### config.mk
export PLATFORM = ihp-sg13g2
export DESIGN_NAME = reg_dump_uart_tx
export DESIGN_NICKNAME = d
export VERILOG_FILES = /design/src/rtl/reg_dump_uart_tx.sv
export SDC_FILE = /design/constraint.sdc
export NUM_CORES = 1
export LEC_CHECK = 0
export BUFFER_PORTS_ARGS = -buffer_cell sg13g2_buf_2
export CAP_MARGIN = 20
export CORE_UTILIZATION = 49
export DETAILED_ROUTE_END_ITERATION = 8
export PLACE_DENSITY_LB_ADDON = 0.08
export REMOVE_ABC_BUFFERS = 1
export SETUP_SLACK_MARGIN = 0.3
export SLEW_MARGIN = 10
export SYNTH_ARGS = -nofsm -noshare
export SYNTH_HDL_FRONTEND = slang
export SYNTH_SLANG_ARGS = --single-unit
### constraint.sdc
create_clock -name clock -period 3.15 [get_ports clock]
set_clock_uncertainty 0.1 [all_clocks]
set_input_delay 0 -clock clock [delete_from_list [all_inputs] [get_ports clock]]
set_output_delay 0 -clock clock [all_outputs]
set_load 0.005 [all_outputs]
### src/rtl/reg_dump_uart_tx.sv
// Register-file dump streamer: header, PC and R0..R(N-1) sent big-endian
// over an 8N1 UART line, using the CPU debug read port.
module reg_dump_uart_tx #(
  parameter int          CLKS_PER_BIT = 16,
  parameter int          NUM_REGS     = 32,
  parameter logic [7:0]  HEADER       = 8'hA5
) (
  input  logic        clock,
  input  logic        reset,
  input  logic        start,
  output logic [4:0]  RegFile_Address,
  input  logic [31:0] RegOut,
  input  logic [31:0] PCOut,
  output logic        tx,
  output logic        busy,
  output logic        done
);

  localparam int             BW       = $clog2(CLKS_PER_BIT);
  localparam logic [BW-1:0]  BAUD_MAX = BW'(CLKS_PER_BIT - 1);
  localparam logic [4:0]     LAST     = 5'(NUM_REGS - 1);

  typedef enum logic [3:0] {
    S_IDLE, S_HDR,
    S_PC0, S_PC1, S_PC2, S_PC3,
    S_ADDR, S_CAP,
    S_W0, S_W1, S_W2, S_W3,
    S_FIN
  } state_t;

  state_t        r_state;
  state_t        w_next;
  logic [31:0]   r_pc;
  logic [31:0]   r_word;
  logic [4:0]    r_idx;
  logic [7:0]    r_shift;
  logic [3:0]    r_bit;
  logic [BW-1:0] r_baud;
  logic          r_act;
  logic          r_tx;
  logic          w_load;
  logic [7:0]    w_byte;
  logic          w_end;

  assign w_end = r_act && (r_bit == 4'd9)
              && (r_baud == BAUD_MAX);

  always_comb begin
    w_next = r_state;
    w_load = 1'b0;
    w_byte = 8'h00;
    unique case (r_state)
      S_IDLE: if (start) begin
        w_next = S_HDR;
        w_load = 1'b1;
        w_byte = HEADER;
      end
      S_HDR: if (w_end) begin
        w_next = S_PC0;
        w_load = 1'b1;
        w_byte = r_pc[31:24];
      end
      S_PC0: if (w_end) begin
        w_next = S_PC1;
        w_load = 1'b1;
        w_byte = r_pc[23:16];
      end
      S_PC1: if (w_end) begin
        w_next = S_PC2;
        w_load = 1'b1;
        w_byte = r_pc[15:8];
      end
      S_PC2: if (w_end) begin
        w_next = S_PC3;
        w_load = 1'b1;
        w_byte = r_pc[7:0];
      end
      S_PC3: if (w_end) w_next = S_ADDR;
      S_ADDR: w_next = S_CAP;
      // First byte comes straight from RegOut as word is captured.
      S_CAP: begin
        w_next = S_W0;
        w_load = 1'b1;
        w_byte = RegOut[31:24];
      end
      S_W0: if (w_end) begin
        w_next = S_W1;
        w_load = 1'b1;
        w_byte = r_word[23:16];
      end
      S_W1: if (w_end) begin
        w_next = S_W2;
        w_load = 1'b1;
        w_byte = r_word[15:8];
      end
      S_W2: if (w_end) begin
        w_next = S_W3;
        w_load = 1'b1;
        w_byte = r_word[7:0];
      end
      S_W3: if (w_end) begin
        w_next = (r_idx == LAST) ? S_FIN : S_ADDR;
      end
      S_FIN: w_next = S_IDLE;
      default: w_next = S_IDLE;
    endcase
  end

  always_ff @(posedge clock) begin
    if (reset) r_state <= S_IDLE;
    else       r_state <= w_next;
  end

  always_ff @(posedge clock) begin
    if (reset) begin
      r_pc   <= '0;
      r_word <= '0;
      r_idx  <= '0;
    end else begin
      if (r_state == S_IDLE && start) r_pc <= PCOut;
      if (r_state == S_CAP) r_word <= RegOut;
      if (r_state == S_W3 && w_end) begin
        r_idx <= (r_idx == LAST) ? 5'd0 : r_idx + 5'd1;
      end
    end
  end

  // Bit index: 0 start, 1..8 data LSB first, 9 stop.
  always_ff @(posedge clock) begin
    if (reset) begin
      r_tx    <= 1'b1;
      r_act   <= 1'b0;
      r_bit   <= '0;
      r_baud  <= '0;
      r_shift <= '0;
    end else if (w_load) begin
      r_act   <= 1'b1;
      r_tx    <= 1'b0;
      r_shift <= w_byte;
      r_bit   <= '0;
      r_baud  <= '0;
    end else if (r_act) begin
      if (r_baud == BAUD_MAX) begin
        r_baud <= '0;
        if (r_bit == 4'd9) begin
          r_act <= 1'b0;
        end else begin
          r_bit <= r_bit + 4'd1;
          if (r_bit == 4'd8) begin
            r_tx <= 1'b1;
          end else begin
            r_tx    <= r_shift[0];
            r_shift <= {1'b0, r_shift[7:1]};
          end
        end
      end else begin
        r_baud <= r_baud + BW'(1);
      end
    end
  end

  assign tx              = r_tx;
  assign RegFile_Address = r_idx;
  assign busy            = (r_state != S_IDLE)
                        && (r_state != S_FIN);
  assign done            = (r_state == S_FIN);

endmodule

==> out/metrics.csv, run 1 <==
stage,metric,value,unit
finish,fin_nets,865,
sta,rsz0062_at_grt,no,
setup_path,crit_required,3.27,ns
floorplanning,chipHeight,166,µm
finish,regArea,4070,µm²
sta,hold_violations,0,
finish,post-route-util,67.1,%
synth,ys_seq_area_share,48.3,%
placement,placed_cell_area,9550,µm²
finish,diodes,0,
placement,place_congestion,0.505,
global_routing,grt_usage,9.22,%
clock_network,cts_tree,done,
synth,synthCells,545,
power_and_ir_drop,peakVddDrop,2.99,mV
clock_network,cts_hold_buffers,77,
setup_path,worstSetupStartpointType,flop,
sta,max_freq,479,MHz
global_routing,grt_max_degree,17,
synth,syn-cell-area,8410,µm²
power_and_ir_drop,power,2.43,mW
floorplanning,die_w,166,µm
floorplanning,io_pins,75,
sta,tightest_slew,0.341,ns
clock_network,htreeDepth,4,
route,routedWlPerCell,22.6,µm
finish,syn_to_final_growth,33.9,%
clock_network,cts_buffers,17,
power_and_ir_drop,p_leak,408,nW
setup_path,worstSetupPathType,reg -> reg,
run,drv_cap,0,
floorplanning,die_area,27600,µm²
finish,design_area,11300,µm²
sta,whs,0.105,ns
route,dr.pass1.iters,4,
status,violations,fanout limit,
floorplanning,floorplan.initialDensity,50.1,%
synth,avgSynthCellArea,15.4,µm²
setup_path,worstPathMaxFanout,8,
clock_network,clk_latency,0.34,ns
global_routing,grt_first_pass_wirelength,29700,µm
min_path,hold_class,in -> reg,
synth,ys_warn_count,1,
clock_network,ctsResizeCount,0,
sta,slew_headroom,86.4,%
sta,period_share,66.3,%
sta,setup_viol,0,
sta,slew_violations,0,
synth,ys_ff_latch,83,
clock_network,cts-root-buf,buf_4,
route,drtIter0Drc,254,
power_and_ir_drop,power.density,216,nW/µm²
floorplanning,taps,0,
finish,multi_input_area,3780,µm²
global_routing,grt_pass1_vias,4640,
synth,synthFlopType,dfrbpq_1,
sta,min_period,2.09,ns
placement,dp_hpwl,13600,µm
status,status,"complete, but fails checks",
clock_network,cts_setup_buffers,0,
route,route.vias.total,4476,
floorplanning,core_area,16800,µm²
route,vias_per_cell,5.53,
route,totalWireLength,18300,µm
clock_network,path_clk_slew,0.04,ns
synth,synth_cell_types,32,
clock_network,clk_path_buf_depth,2,
route,drtAntennaViolNets,0,
placement,port_buffers,74,
setup_path,cp-end-kind,flop,
clock_network,cts_sinks,83,
floorplanning,rows,34,
sta,setup_tns,0,ns
global_routing,antenna_found_initial,0,
setup_path,worstPathArrival,2.21,ns
global_routing,overflow,0,
sta,drv_fanout,1,
route,remaining_drc_errors,0,
finish,layout-drive-gt1-share,12.1,%
finish,nFillCells,859,
-- where the power goes --
part,internal [mW],switching (mW)
registers,1.48,0.0165
clock network,0.396,0.286
logic,0.131,0.118
total,2.01,0.421
-- through the flow --
| step | std cells | setup WS (ns) |
|---|---|---|
| final | 809 | 1.06 |
| after CTS | 809 | 1.08 |
| after floorplan | 577 | 1.50 |
| after global placement | 702 | 1.45 |
| after detailed placement | 702 | 1.37 |
| after global routing | 809 | 0.893 |
-- synthesized netlist by cell type, types with 5 or more instances --
library cell  count  area share (%)
nand3_1          33             3.6
nand2b_1          5            0.54
a21oi_1          71             7.7
buf_1            25             2.2
dfrbpq_1         83              48
xor2_1            8             1.4
nor2b_1           9            0.97
a221oi_1         14             2.4
o21ai_1          16             1.7
buf_4             7             1.2
nor2_1           21             1.8
nand2_1         123              11
or2_1             5            0.54
nand3b_1         19             2.9
nand4_1          10             1.3
inv_1            11            0.71
and2_1           11             1.2
buf_2            14             1.5
a21o_1           14             2.1
a22oi_1          17             2.2
-- sequential cells by signal (all words and copies together), names as in the netlist --
name / flops
r_bit: 4
r_pc: 32
r_state: 4
r_baud: 4
RegFile_Address: 5
r_word: 24
r_act: 1
r_shift: 8
tx: 1
-- layout make-up --
cell class                      instances  area share [%]
Tie cell                               83            5.35
Timing Repair Buffer                  202            20.4
Clock buffer                           17            3.48
Multi-Input combinational cell        400            33.5
Sequential cell                        83            36.1
Inverter                               11           0.531
Clock inverter                         13           0.628
-- layout by cell type (no fill, tap or decap), types with 5 or more instances in the layout --
master	count
a22oi_1	17
xor2_1	8
a21o_1	14
nor2_1	21
inv_1	24
nand4_1	10
dfrbpq_1	83
or2_1	5
buf_1	51
nand2_1	123
and2_1	11
nor2b_1	9
nand3b_1	19
o21ai_1	16
nand3_1	33
nand2b_1	5
tiehi	83
buf_2	74
buf_8	16
a21oi_1	71
a221oi_1	14
dlygate4sd3_1	77
-- per-layer routing --
layer | up-vias | GRT usage (%) | wire [µm]
Metal3 | 100 | 13.6 | 7650
Metal1 | 2379 | - | -
Metal2 | 1997 | 24.4 | 9970
Metal5 | - | 0 | 0
Metal4 | 0 | 0.214 | 667
-- final timing paths --
check,cells past startpoint,end,slack (ns),from
max,8,r_pc[16]$_SDFFE_PP0P_,1.06,r_state[2]$_SDFFE_PP0P_
min,4,r_pc[18]$_SDFFE_PP0P_,0.11,PCOut[18]
max reg2reg,8,r_pc[16]$_SDFFE_PP0P_,1.06,r_state[2]$_SDFFE_PP0P_
min reg2reg,2,r_pc[22]$_SDFFE_PP0P_,0.20,r_pc[22]$_SDFFE_PP0P_
-- logic make-up (layout without fill, tap and decap cells) --
family	count (synthesis)	after routing	synth area share (%)
AND/OR/NAND/NOR	252	252	25.8
AO/OA/AOI/OAI	133	133	16.3
flip-flops	83	83	48.3
buffers and inverters	61	243	6.71
XOR/XNOR	11	11	1.90
multiplexers	4	4	0.863
other	1	83	0.0863
-- worst max-delay path, stage by stage (launching register included) --
cell and delay [ns]:
dfrbpq_1 0.21, buf_1 0.17, nor4_2 0.24, and2_1 0.25, buf_1 0.24, buf_1 0.20
nand2_1 0.10, a21oi_1 0.08, dlygate4sd3_1 0.38
No activity file was read; power rests on OpenSTA's default activity.
==> run 2: changes to the inputs <==
ABC_AREA = 1   (was default)
clock period = 1.8 ns   (was 3.15 ns; I/O delays follow)
==> run 2 against run 1 <==
  * The flow still finishes with violations (fanout limit)
  * Worst setup slack worse by 0.67 ns
  * Register-to-register slack worse by 0.67 ns
  * Final cell count up 10%
  * Sequential share of layout area down 0.40 points
==> out/metrics.csv, run 2 <==
stage,metric,value,unit
synth,syn-cell-area,8520,µm²
setup_path,slowest_delay,0.27,ns
setup_path,cp-end-kind,flop,
synth,synth_most_common_cell,nand2_1,
sta,tightest_slew,0.222,ns
synth,ys_seq_area_share,47.7,%
finish,post-route-util,67.4,%
setup_path,worstPathMaxFanout,8,
floorplanning,floorplan.initialDensity,50.4,%
clock_network,cts-root-buf,buf_4,
floorplanning,rows,34,
placement,place_congestion,0.494,
setup_path,worst-path-buf-inv,3,
sta,min_period,1.41,ns
clock_network,cts_buffers,17,
finish,largest_registers,"r_pc x32, r_word x24, r_shift x8",
setup_path,crit_required,1.90,ns
floorplanning,taps,0,
synth,synth_common_cells,"90 x nand2_1, 83 x dfrbpq_1, 75 x inv_1",
synth,synthFlopType,dfrbpq_1,
route,route.vias.total,4566,
status,violations,fanout limit,
route,dr.pass1.iters,4,
route,remaining_drc_errors,0,
setup_path,worstPathArrival,1.51,ns
finish,final_common_cell,nand2_1,
clock_network,cts_tree,done,
sta,rsz0062_at_grt,no,
power_and_ir_drop,seqPwrFrac,55.1,%
run,drv_cap,0,
global_routing,grt_first_pass_wirelength,28000,µm
power_and_ir_drop,internal-power,4.15,mW
status,status,"complete, but fails checks",
placement,post-place-ws,0.331,ns
floorplanning,die_area,27800,µm²
synth,synth_area_leaders,"dfrbpq_1 48%, a21oi_1 7.7%, nand2_1 7.7%",
global_routing,grt_pass1_vias,4640,
clock_network,htreeDepth,4,
synth,synth_top_cell_by_area,dfrbpq_1,
finish,final_cell_mix,"90 x nand2_1, 88 x inv_1, 83 x tiehi",
finish,diodes,0,
global_routing,grt_usage,8.51,%
power_and_ir_drop,netSwitchingPower,1.42,mW
power_and_ir_drop,p_leak,408,nW
synth,synthCells,607,
global_routing,grt_max_degree,17,
global_routing,overflow,0,
clock_network,cts_sinks,83,
setup_path,slowest_stage,dfrbpq_1,
finish,fin_nets,947,
floorplanning,io_pins,75,
setup_path,worstSetupPathType,reg -> reg,
floorplanning,core_area,16900,µm²
setup_path,worstSetupStartpointType,flop,
synth,ys_ff_latch,83,
power_and_ir_drop,pwr-share-comb,23.5,%
finish,regMostFlops,r_pc,
power_and_ir_drop,power.density,489,nW/µm²
setup_path,worstPathCellList,nand2_2 -> buf_1 -> nand2_2 -> inv_1 -> nand2_1 -> nand2_1 -> nand2_2 -> nand2_2 -> inv_4 -> nand2_2 -> nor2_1,
sta,slew_violations,0,
route,vias_per_cell,5.12,
finish,layout-drive-gt1-share,15.6,%
synth,synth_cell_types,27,
sta,period_share,78.2,%
sta,setup_viol,0,
route,totalWireLength,17400,µm
global_routing,antenna_found_initial,0,
finish,largest_reg_flops,32,
clock_network,path_clk_slew,0.04,ns
route,drtAntennaViolNets,0,
synth,avgSynthCellArea,14.0,µm²
route,routedWlPerCell,19.5,µm
floorplanning,die_w,167,µm
route,drtIter0Drc,232,
clock_network,clk_path_buf_depth,2,
sta,drv_fanout,1,
min_path,hold_class,in -> reg,
finish,nFillCells,875,
finish,syn_to_final_growth,33.8,%
power_and_ir_drop,peakVddDrop,10.4,mV
power_and_ir_drop,power,5.57,mW
sta,slew_headroom,91.2,%
sta,setup_ws,0.393,ns
setup_path,crit_path_frequent_cell,nand2_2,
power_and_ir_drop,switching_share,25.4,%
placement,port_buffers,74,
setup_path,critPathTopFamily,simple AND/OR/NAND/NOR gates,
floorplanning,chipHeight,167,µm
synth,ys_warn_count,1,
placement,dp_hpwl,12800,µm
sta,max_freq,711,MHz
sta,hold_violations,0,
synth,synth_top_area_share,47.7,%
power_and_ir_drop,pwr-share-clk,21.4,%
clock_network,clk_latency,0.34,ns
-- run 2: cell count changes after synthesis, moves of 9 or more --
cell,before,now
nand2_2,0,10
inv_1,11,75
nor2_1,21,58
a221oi_1,14,0
nand3b_1,19,0
a22oi_1,17,2
nand2_1,123,90
a21o_1,14,2
nand3_1,33,60
buf_1,25,7
nor2_2,0,9
o21ai_1,16,58
-- run 2: kinds of logic after synthesis --
| family | Yosys count | synth area share [%] |
|---|---|---|
| compound gates | 134 | 14.4 |
| xor+xnor | 3 | 0.511 |
| buf+inv | 122 | 11.1 |
| flops | 83 | 47.7 |
| simple gates | 264 | 26.2 |
| other cells | 1 | 0.0852 |
-- run 2: cell type report --
| cell class | instances | area, µm² | share of cell area (%) |
|---|---|---|---|
| sequential | 83 | 4070 | 35.7 |
| multi-input combinational | 401 | 3510 | 30.8 |
| timing repair buffer | 210 | 2280 | 20.0 |
| tie | 83 | 602 | 5.28 |
| inverter | 84 | 477 | 4.19 |
| clock buffer | 17 | 392 | 3.44 |
| clock inverter | 13 | 70.8 | 0.621 |
-- run 2: final timing paths --
kind | from | endpoint | slack (ns) | cells after the start
worst min register to register | r_word[10]$_SDFFE_PP0P_ | r_word[10]$_SDFFE_PP0P_ | 0.20 | 2
worst max register to register | r_state[1]$_SDFFE_PP0P_ | r_bit[0]$_SDFFE_PP0P_ | 0.39 | 11
worst max-delay path | r_state[1]$_SDFFE_PP0P_ | r_bit[0]$_SDFFE_PP0P_ | 0.39 | 11
worst min-delay path | RegOut[6] | r_word[6]$_SDFFE_PP0P_ | 0.10 | 4
-- run 2: power groups by stage --
stage	Clock (mW)	Sequential (mW)	Combinational, mW
after floorplan	0	3.05	0.780
after global placement	0	3.09	1.11
after detailed placement	0	3.10	1.14
after CTS	1.23	3.07	1.23
after global routing	1.29	3.10	1.47
final	1.19	3.07	1.31
-- run 2: layer usage --
metal   up-vias  global-route usage (%)  wire length, µm
Metal5        -                       0               45
Metal4        4                  0.0164              483
Metal3       81                    12.5             7190
Metal2     1988                    22.7             9660
Metal1     2493                       -                -
-- run 2: metrics by stage --
stage	TNS (ns)	std cells	hold WS [ns]	instance area, µm²
final	0	891	0.103	11400
after global routing	0	891	0.0650	11400
after CTS	0	871	0.0854	11200
after detailed placement	0	775	0.0658	9690
after global placement	0	775	0.0637	9690
after floorplan	-22.94	651	-0.0473	8650
-- run 2: repair_timing --
item,in CTS,in global routing
gates resized for setup,0,8
hold buffers,66,0
endpoints found under the hold margin,73,0
endpoints found under the setup margin,0,42
setup buffers,0,20
-- run 2: tightest hold or removal path, cell delays in order --
cell           delay [ns]
dlygate4sd3_1        0.36
buf_2                0.07
inv_1                0.03
a21oi_1              0.04
==> run 3: changes to the inputs <==
ABC_AREA = 0   (was 1)
clock period = 1.2 ns   (was 1.8 ns; I/O delays follow)
==> run 3 against run 2 <==
  * The run ends with fanout limit, setup timing unresolved
  * Sequential share of layout area down 5.7 points
  * Sequential power up 28%
  * Worst setup slack worse by 0.52 ns
==> out/metrics.csv, run 3 (synthesis gave the netlist of run 1 again) <==
stage,metric,value,unit
setup_path,slowest_stage,and4_2,
route,wl_metal2,12200,µm
global_routing,grt_first_pass_wirelength,33500,µm
finish,final_common_cell,buf_2,
floorplanning,rows,34,
setup_path,worstSetupStartpointType,flop,
clock_network,cts_tree,done,
finish,largest_reg_flops,32,
setup_path,worstPathArrival,1.43,ns
power_and_ir_drop,peakVddDrop,9.65,mV
finish,fin_cells,899,
finish,largest_registers,"r_pc x32, r_word x24, r_shift x8",
route,dr_wl_metal3,8300,µm
clock_network,clk_path_buf_depth,2,
route,drtAntennaViolNets,0,
run,drv_cap,0,
placement,post-place-ws,-0.132,ns
finish,final_cell_mix,"99 x buf_2, 83 x tiehi, 82 x nand2_2",
setup_path,crit_required,1.30,ns
global_routing,grt_pass1_vias,5012,
status,status,"complete, but fails checks",
route,wl_metal4,1150,µm
global_routing,overflow,0,
setup_path,critPathTopFamily,simple AND/OR/NAND/NOR gates,
route,remaining_drc_errors,0,
clock_network,cts_sinks,83,
sta,max_freq,752,MHz
power_and_ir_drop,internal-power,5.49,mW
setup_path,worst-path-buf-inv,1,
setup_path,crit_path_frequent_cell,a221oi_1,
sta,setup_tns,-4.35,ns
clock_network,cts_buffers,17,
power_and_ir_drop,power,6.76,mW
setup_path,r2r_end,r_shift[5]$_SDFFE_PP0P_,
clock_network,path_clk_slew,0.04,ns
clock_network,cts-root-buf,buf_4,
setup_path,worstPathMaxFanout,8,
setup_path,r2r_setup_slack,-0.13,ns
power_and_ir_drop,netSwitchingPower,1.26,mW
global_routing,grt_usage,10.5,%
floorplanning,core_area,16800,µm²
sta,drv_fanout,1,
sta,setup_ws,-0.130,ns
floorplanning,floorplan.initialDensity,50.1,%
floorplanning,taps,0,
power_and_ir_drop,pwr-share-comb,14.9,%
placement,dp_hpwl,14700,µm
power_and_ir_drop,p_leak,333,nW
finish,regMostFlops,r_pc,
global_routing,grt_max_degree,17,
setup_path,worstReg2RegStart,r_baud[2]$_SDFFE_PP0P_,
floorplanning,die_area,27600,µm²
power_and_ir_drop,power.density,498,nW/µm²
floorplanning,io_pins,75,
route,top_layer_used,Metal4,
setup_path,setup.worst_path.start,r_baud[2]$_SDFFE_PP0P_,
sta,tightest_slew,0.249,ns
finish,nFillCells,645,
sta,min_period,1.33,ns
floorplanning,die_w,166,µm
placement,port_buffers,74,
min_path,hold_class,in -> reg,
setup_path,reg2reg_depth,6,
route,routedWlPerCell,24.0,µm
global_routing,antenna_found_initial,0,
placement,place_congestion,0.511,
finish,syn_to_final_growth,61.2,%
clock_network,htreeDepth,4,
floorplanning,chipHeight,166,µm
setup_path,slowest_delay,0.20,ns
setup_path,worstSetupPathType,reg -> reg,
route,drtIter0Drc,412,
sta,slew_violations,0,
finish,fin_nets,955,
sta,slew_headroom,90.1,%
finish,layout-drive-gt1-share,36.9,%
status,violations,"fanout limit, setup timing",
route,vias_per_cell,5.55,
setup_path,worstPathCellList,and4_1 -> and4_2 -> nand3_1 -> buf_8 -> a221oi_1 -> a221oi_1,
setup_path,cp-end-kind,flop,
sta,setup_viol,75,
route,dr.pass1.iters,5,
finish,diodes,0,
sta,hold_violations,0,
power_and_ir_drop,seqPwrFrac,58.3,%
clock_network,clk_latency,0.34,ns
route,totalWireLength,21600,µm
sta,rsz0062_at_grt,yes,
sta,period_share,111,%
power_and_ir_drop,switching_share,18.7,%
placement,dp.cells,769,
power_and_ir_drop,pwr-share-clk,26.8,%
setup_path,crit_cells,6,
setup_path,worstSetupEndpoint,r_shift[5]$_SDFFE_PP0P_,
route,route.vias.total,4986,
[run 3: power groups by stage]
stage	clock network [mW]	registers, mW	logic (mW)
finish	1.81	3.94	1.00
CTS	1.83	3.94	0.953
global placement	0	3.97	0.619
detailed placement	0	3.98	0.634
floorplan	0	3.98	0.261
global route	1.95	3.95	1.07
[run 3: cell type report]
cell class              instances  area, µm²  area share (%)
clock buffers                  17        392            2.89
repair buffers                292       3950            29.1
flip-flops and latches         83       4070            30.0
inverters                      11       59.9           0.441
clock inverters                13       70.8           0.522
multi-input cells             400       4420            32.6
tie cells                      83        602            4.44
[run 3: what timing repair did]
action,4_1_cts,5_1_grt
setup buffers,18,16
hold buffers,66,0
endpoints found under the hold margin,73,0
gates resized for setup,175,42
pin swaps,80,39
endpoints found under the setup margin,85,85
[run 3: worst min-delay path, cell delays in order]
cell           delay, ns
dlygate4sd3_1       0.36
buf_2               0.08
nand2_2             0.03
a21oi_2             0.05
[run 3: through the flow]
step,hold WS [ns],util [%],area (µm²)
floorplan,-0.0473,-,8500
global placement,0.0700,62.1,10400
CTS,0.0878,78.7,13200
finish,0.103,80.8,13600
global route,0.0771,80.8,13600
detailed placement,0.0719,62.1,10400
[run 3: worst min path at each step]
stage                     startpoint                     to  slack (ns)  cells after the start
after global placement     PCOut[11]  r_pc[11]$_SDFFE_PP0P_        0.07                      3
after CTS                  PCOut[20]  r_pc[20]$_SDFFE_PP0P_        0.09                      4
after floorplan                reset       r_act$_SDFF_PP0_       -0.05                      1
final                       PCOut[2]   r_pc[2]$_SDFFE_PP0P_        0.10                      4
after detailed placement   PCOut[25]  r_pc[25]$_SDFFE_PP0P_        0.07                      3
after global routing       PCOut[10]  r_pc[10]$_SDFFE_PP0P_        0.08                      4
[run 3: per-layer routing]
layer | global-route usage [%] | vias up
Metal1 | - | 2571
Metal2 | 29.5 | 2219
Metal3 | 14.2 | 196
Metal4 | 0.361 | 0
Metal5 | 0 | -
